**config.mk**
```make
export PLATFORM = asap7
export DESIGN_NAME = into_one_minus_one_by_n
export DESIGN_NICKNAME = d
export VERILOG_FILES = /design/src/rtl/into_one_minus_one_by_n_pkg.sv /design/src/rtl/into_one_minus_one_by_n_mul32x17_split.sv /design/src/rtl/into_one_minus_one_by_n.sv
export SDC_FILE = /design/constraint.sdc
export NUM_CORES = 2
export LEC_CHECK = 0
export BUFFER_PORTS_ARGS = -buffer_cell BUFx4_ASAP7_75t_R
export CORE_AREA = 3 3 35.2 35.4
export CORNER = BC
export DETAILED_ROUTE_END_ITERATION = 10
export DIE_AREA = 0 0 38.2 38.4
export GPL_ROUTABILITY_DRIVEN = 0
export PLACE_DENSITY_LB_ADDON = 0.05
export REMOVE_ABC_BUFFERS = 1
export SYNTH_ARGS = -nofsm -noshare
export SYNTH_HDL_FRONTEND = slang
export SYNTH_SLANG_ARGS = --single-unit
```
**constraint.sdc**
```tcl
# times in ps, capacitances in fF
create_clock -name clk -period 860 [get_ports clk]
set_clock_uncertainty 5 [all_clocks]
set_input_delay 172 -clock clk [delete_from_list [all_inputs] [get_ports clk]]
set_output_delay 172 -clock clk [all_outputs]
set_load 3 [all_outputs]
```
**src/rtl/into_one_minus_one_by_n_pkg.sv**
```systemverilog
// Shared constants and helpers for the (1 - 1/N) scaling pipeline.
// Q1.16 reciprocal handling and partial-product widths live here.
package into_one_minus_one_by_n_pkg;

    localparam int D_WIDTH   = 32;
    localparam int FRAC_BITS = 16;
    localparam int F_WIDTH   = FRAC_BITS + 1;
    localparam int F_LO_W    = 9;
    localparam int F_HI_W    = F_WIDTH - F_LO_W;
    localparam int PL_W      = D_WIDTH + F_LO_W;
    localparam int PH_W      = D_WIDTH + F_HI_W;
    localparam int P_W       = D_WIDTH + F_WIDTH;

    localparam logic [F_WIDTH-1:0] ONE_Q16 = 17'd65536;

    // Reciprocals above 1.0 would make the factor negative; pin it to zero.
    function automatic logic [F_WIDTH-1:0] clamp_factor(
        input logic [F_WIDTH-1:0] recip
    );
        if (recip > ONE_Q16) begin
            return '0;
        end
        return ONE_Q16 - recip;
    endfunction

endpackage

```
**src/rtl/into_one_minus_one_by_n_mul32x17_split.sv**
```systemverilog
// 32x17 unsigned multiplier split into two registered partial products.
// Low product uses factor bits [8:0], high product uses bits [16:9].
module mul32x17_split
    import into_one_minus_one_by_n_pkg::*;
(
    input  logic               clk,
    input  logic               rst,
    input  logic               en_i,
    input  logic [D_WIDTH-1:0] d_i,
    input  logic [F_WIDTH-1:0] f_i,
    output logic [PL_W-1:0]    pl_o,
    output logic [PH_W-1:0]    ph_o
);

    logic [PL_W-1:0] pl_q, pl_d;
    logic [PH_W-1:0] ph_q, ph_d;

    always_comb begin
        pl_d = pl_q;
        ph_d = ph_q;
        if (en_i) begin
            pl_d = PL_W'(d_i) * PL_W'(f_i[F_LO_W-1:0]);
            ph_d = PH_W'(d_i) * PH_W'(f_i[F_WIDTH-1:F_LO_W]);
        end
    end

    always_ff @(posedge clk) begin
        if (rst) begin
            pl_q <= '0;
            ph_q <= '0;
        end else begin
            pl_q <= pl_d;
            ph_q <= ph_d;
        end
    end

    assign pl_o = pl_q;
    assign ph_o = ph_q;

endmodule

```
**src/rtl/into_one_minus_one_by_n.sv**
```systemverilog
// Prod = floor(D * (1 - 1/N)) with a fixed 3-cycle pipeline latency.
// Stage 1 clamps the factor, stage 2 multiplies, stage 3 recombines.
module into_one_minus_one_by_n
    import into_one_minus_one_by_n_pkg::*;
(
    input  logic               clk,
    input  logic               rst,
    input  logic               in_valid,
    input  logic [D_WIDTH-1:0] D,
    input  logic [F_WIDTH-1:0] One_by_N,
    output logic               out_valid,
    output logic [D_WIDTH-1:0] Prod
);

    logic [D_WIDTH-1:0] d_q, d_d;
    logic [F_WIDTH-1:0] f_q, f_d;
    logic               v1_q, v2_q, v3_q;
    logic [D_WIDTH-1:0] prod_q, prod_d;
    logic [PL_W-1:0]    pl;
    logic [PH_W-1:0]    ph;

    always_comb begin
        d_d = d_q;
        f_d = f_q;
        if (in_valid) begin
            d_d = D;
            f_d = clamp_factor(One_by_N);
        end
    end

    mul32x17_split u_mul (
        .clk  (clk),
        .rst  (rst),
        .en_i (v1_q),
        .d_i  (d_q),
        .f_i  (f_q),
        .pl_o (pl),
        .ph_o (ph)
    );

    // Product is below 2^48, so bits [47:16] carry the whole result.
    always_comb begin
        prod_d = prod_q;
        if (v2_q) begin
            prod_d = D_WIDTH'((P_W'(pl) + (P_W'(ph) << F_LO_W)) >> FRAC_BITS);
        end
    end

    always_ff @(posedge clk) begin
        if (rst) begin
            d_q    <= '0;
            f_q    <= '0;
            v1_q   <= 1'b0;
            v2_q   <= 1'b0;
            v3_q   <= 1'b0;
            prod_q <= '0;
        end else begin
            d_q    <= d_d;
            f_q    <= f_d;
            v1_q   <= in_valid;
            v2_q   <= v1_q;
            v3_q   <= v2_q;
            prod_q <= prod_d;
        end
    end

    assign out_valid = v3_q;
    assign Prod      = prod_q;

endmodule

```
; ---- After elaboration in Yosys (flattened, before gate mapping)
; Cells that the tools add are included.
[word_totals]
out_inout_bits = 33
in_bits = 52
word_cells = 17
ff_bits = 164
[classes]
n_mul = 2
magnitude_cmp = 1
n_addsub = 2
muxes = 4
[op_table]
columns = cell, count
row1 = adder 41 x 48 -> 48 bit, 1
row2 = multiplier 32 x 9 -> 41 bit, 1
row3 = multiplier 32 x 8 -> 39 bit, 1
row4 = 2-to-1 mux 17 bit, 2
row5 = "greater-than comparator 17 bit, second input constant", 1
row6 = "subtractor 17 bit, first input constant", 1
row7 = 2-to-1 mux 1 bit, 2

; ---- Depth between registers and ports, before layout
[logic_depth]
word_depth = 4
depth_mapped = 23
depth_no_buf = 20

; ---- Modules after synthesis
; From an unflattened synthesis, not the netlist that was laid out.
[unflattened]
hier_cells = 3454
area_unflattened_um2 = 377.841
[modules_own_cells]
columns = mod, cells_per_inst, seq_area_each_um2, area_per_inst_um2, n_inst
row1 = mul32x17_split, 2733, 23.620, 291.294, 1
row2 = into_one_minus_one_by_n, 721, 24.494, 86.547, 1

; ---- Worst setup path after synthesis
; No wires, ideal clock.
[synth_timing]
kind = register to register
from = reg f_q[12]
to = reg u_mul.ph_q[31] (netlist: u_mul.ph_o[31])
setup_ps = 15.2
path_slack_ps = 252.3
arrival_ps = 587.6
n_path_buf = 3
path_stages_with_launch = 23
cell_sequence = DFFHQNx1 BUFx2 BUFx2 BUFx2 NOR2x1 FAx1 INVx1 FAx1 INVx1 FAx1 INVx1 FAx1 XOR2x2 AND4x1 AND3x1 AOI211x1 OA211x2 OA21x2 OA21x2 OA21x2 OA21x2 XNOR2x2 OA211x2
[synth_between]
elab_chain_cells = 1
[synth_lines]
columns = item, line
row1 = start: declaration, into_one_minus_one_by_n.sv:16  ; logic [F_WIDTH-1:0] f_q, f_d;
row2 = start signal: assignment, into_one_minus_one_by_n.sv:52  ; f_q <= '0;
row3 = start signal: assignment, into_one_minus_one_by_n.sv:59  ; f_q <= f_d;
row4 = multiplier 32 x 8 -> 39 bit, into_one_minus_one_by_n_mul32x17_split.sv:23  ; ph_d = PH_W'(d_i) * PH_W'(f_i[F_WIDTH-1:F_LO_W]);
row5 = end signal: assignment, into_one_minus_one_by_n_mul32x17_split.sv:33  ; ph_q <= ph_d;
row6 = end: declaration, into_one_minus_one_by_n_mul32x17_split.sv:16  ; logic [PH_W-1:0] ph_q, ph_d;
; No other way between the ends.
; A chain may end at the register's enable or synchronous reset.

; ---- Worst setup path in the final report
[layout_timing]
from = reg d_q[9]
to = reg u_mul.ph_q[31] (netlist: u_mul.ph_o[31])
[layout_between]
elab_chain_cells = 1
[layout_lines]
columns = item, line
row1 = start: declaration, into_one_minus_one_by_n.sv:15  ; logic [D_WIDTH-1:0] d_q, d_d;
row2 = start signal: assignment, into_one_minus_one_by_n.sv:51  ; d_q <= '0;
row3 = start signal: assignment, into_one_minus_one_by_n.sv:58  ; d_q <= d_d;
row4 = multiplier 32 x 8 -> 39 bit, into_one_minus_one_by_n_mul32x17_split.sv:23
; No other way between the ends.

==> run metrics <==
worst-margin pin slew=317.7 ps; initial core utilization=0.3488; Synth area leaders=FAx1 22%, NOR2x1 13%, DFFHQNx1 13%, INVx1 8.5%, XNOR2x2 5.4%; share of cells above drive strength 1=0.2805; outcome=completed; peak supply drop=between 2 and 2.5 mV; Switching Fraction=0.3584; setup violators final=0; Chip Width=roughly 38 um; wire per inst=around 2.4 um; drt total wl=between 8000 and 9000 um; post-synthesis cell type count=42; worst hold slack=around 41 ps; reg2reg start=d_q[9]; Compound-Gate Fraction of Synth Area=0.1309; post-synthesis cell area=between 300 and 400 um^2; Util after Layout=0.3625; Crit. End Element=register; CP startpoint=d_q[9]; DR vias=approximately 24000; detailed-route DRC error count=0; Mapped Cells=between 3000 and 4000; LEAKAGE=approximately 270 nW; Core Footprint=between 1000 and 1500 um^2; YS warnings=1; htree depth=4; # fillers=5329; CP startpoint kind=register; All-Layer GR Usage=0.06966; CP max stage delay=~100 ps; router iterations before antenna repair=4; CTS Buf Count=17; area leader, netlist=FAx1; Int Power=between 0.6 and 0.7 mW; total gr overflow=0; Avg Synthesized Cell Area=~0.11 um^2; Clock Power Share=0.358; CTS-repair resized insts=0; Critical Path AT=around 730 ps; TNS Setup=0 ps; Die ar.=about 1500 um^2; Tmin final=683.0 ps; root buffer cell=BUFx8; simple-gate share of the synthesized area=0.2607; Slew HR=0.007176; Detailed Place HPWL=6917 um; Yosys top cell area share=0.2165; Max-Cap Viols=0; Req. time, crit path=909 ps; Die Y=38.40 um; Seq/Total Area, Yosys=0.1255; Synth Register Bits=155; ant diodes=0; post-synthesis xor/xnor area fraction=0.1056; pwr dens=2754 nW/um^2; adder-cell share of the synthesized area=0.2530; pin count of the biggest net entering global routing=~100; CTS tree=built; port bufs=84; final hold vios=0; vias in the first global route=between 20000 and 25000; Gate power share=0.308; largest family of logic cells by synthesized area=simple AND/OR/NAND/NOR gates; Clock Latency Late Sink=65 ps; commonest non-fill, non-tap cell in the layout=INVx1; # rows=roughly 120; setup bufs post-CTS=0; routed vias/inst=between 6 and 7; Initial DRC Count=approximately 440; Psw=between 0.3 and 0.4 mW; Hold Path Class=register to register; RSZ-0062 raised after global routing=false; Tcrit/Tclk final=0.7941; crit path max fanout=18; crit-path cells=NOR2x1, FAx1, INVx1, FAx1, INVx1, FAx1, INVx1, FAx1, XOR2x2, AND4x1, AND3x1, AOI211x1, OA211x2, OA21x2, OA21x2, OA21x2, OA21x2, XNOR2x2, OA211x2; CTS max path bufs=2; Layout area overhead=3.923%; clock sink count=about 160; Crit Path Category=register to register; Final Max Tran Viols=0; Post-CTS Hold Buffers=0; clock transition at the registers of the reported paths=roughly 11 ps; part of the power in registers=0.334; Slowest cell on crit path=FAx1; first-pass GRT wire length=13020 um; DRT antenna net count=0; commonest cells after routing, fill and taps aside=700 x INVx1, 541 x NOR2x1, 382 x FAx1, 179 x NAND2x1, 154 x DFFHQNx1; top-level port count=between 80 and 90; hold_sp=Prod[19]; maximum operating frequency=approximately 1500 MHz; final net count=3591
## layer usage
layer / up-vias / wire, um / track usage
M1: 8761 / - / -
M5: 2 / 133 / 0.01226
M3: 852 / 3855 / 0.1294
M7: - / 0 / 0
M6: 0 / 0 / 0
M4: 70 / 521 / 0.01766
M2: 13930 / 3897 / 0.1797
## cells by family (layout without fill, tap and decap cells)
family	count (synthesis)	count (layout)
and+or+nand+nor	1052	1052
xor gates and xnor gates	237	237
AOI/OAI and AO/OA	393	393
buffers and inverters	894	850
adders and majority gates	482	482
DFF	155	155
## stage by stage
| step | worst slack (ps) | instances | power (mW) | instance area, um^2 |
|---|---|---|---|---|
| after global placement | 183.1 | 3436 | 0.6703 | 366.4 |
| after global routing | 157.8 | 3467 | 1.069 | 374.2 |
| after detailed placement | 178.1 | 3436 | 0.6722 | 366.4 |
| after CTS | 177.5 | 3467 | 1.043 | 374.2 |
| after floorplan | 181.6 | 3021 | 0.6157 | 346.0 |
| final | 177.0 | 3467 | 1.031 | 374.2 |
## cell usage after synthesis, drive strengths merged
library cell / count
OA222: 1
AO22: 4
OA211: 107
XOR2: 116
FA: 382
AOI21: 31
OR3: 49
OA21: 62
MAJ: 100
AOI211: 18
AOI22: 5
XNOR2: 121
AO221: 10
OAI21: 44
AND4: 11
AOI221: 1
OA31: 7
AO31: 1
AO21: 61
AND3: 37
NOR2: 541
OA22: 6
OR2: 126
AO222: 1
DFFHQN: 155
NAND2: 179
OR5: 4
AO32: 7
AND2: 81
AND5: 2
NOR3: 4
AO211: 5
BUF: 192
INV: 702
NAND3: 6
AO33: 1
OR4: 12
OAI22: 21
## path summary, 6_finish.rpt
check	to	slack, ps	cells past startpoint
hold reg to reg	Prod[19]	41	2
setup reg to reg	u_mul.ph_o[31]	177	19
hold / removal	Prod[19]	41	2
setup / recovery	u_mul.ph_o[31]	177	19
## state kept, by name, indices dropped and copies added (netlist names)
register / cells
v2_q: 1
u_mul.pl_o: 32
Prod: 32
u_mul.ph_o: 39
d_q: 32
out_valid: 1
f_q: 17
v1_q: 1
## worst max-delay path, delay by kind of cell (launching register included)
| family | cells | cell delay, ps |
|---|---|---|
| buffers and inverters | 3 | 44 |
| and+or+nand+nor | 3 | 71 |
| DFF | 1 | 96 |
| adders and majority gates | 4 | 208 |
| AOI/OAI and AO/OA | 7 | 163 |
| xor gates and xnor gates | 2 | 70 |
## cell type report
class,count,area [um^2],share of cell area
clock buffers,22,6.532,0.01745
repair buffers,117,11.63,0.03109
well taps,298,8.690,0.02322
multi-input cells,2164,270.1,0.7218
inverters,702,30.73,0.08213
clock inverters,9,1.298,0.003467
flip-flops and latches,155,45.21,0.1208
## power groups by stage
stage	combinational (mW)	sequential [mW]	clock, mW
2_1_floorplan	0.259	0.357	0
3_3_place_gp	0.318	0.352	0
3_5_place_dp	0.319	0.353	0
4_1_cts	0.319	0.345	0.379
5_1_grt	0.334	0.347	0.388
6_report	0.318	0.344	0.369
Power figures use the tool's default switching activity.
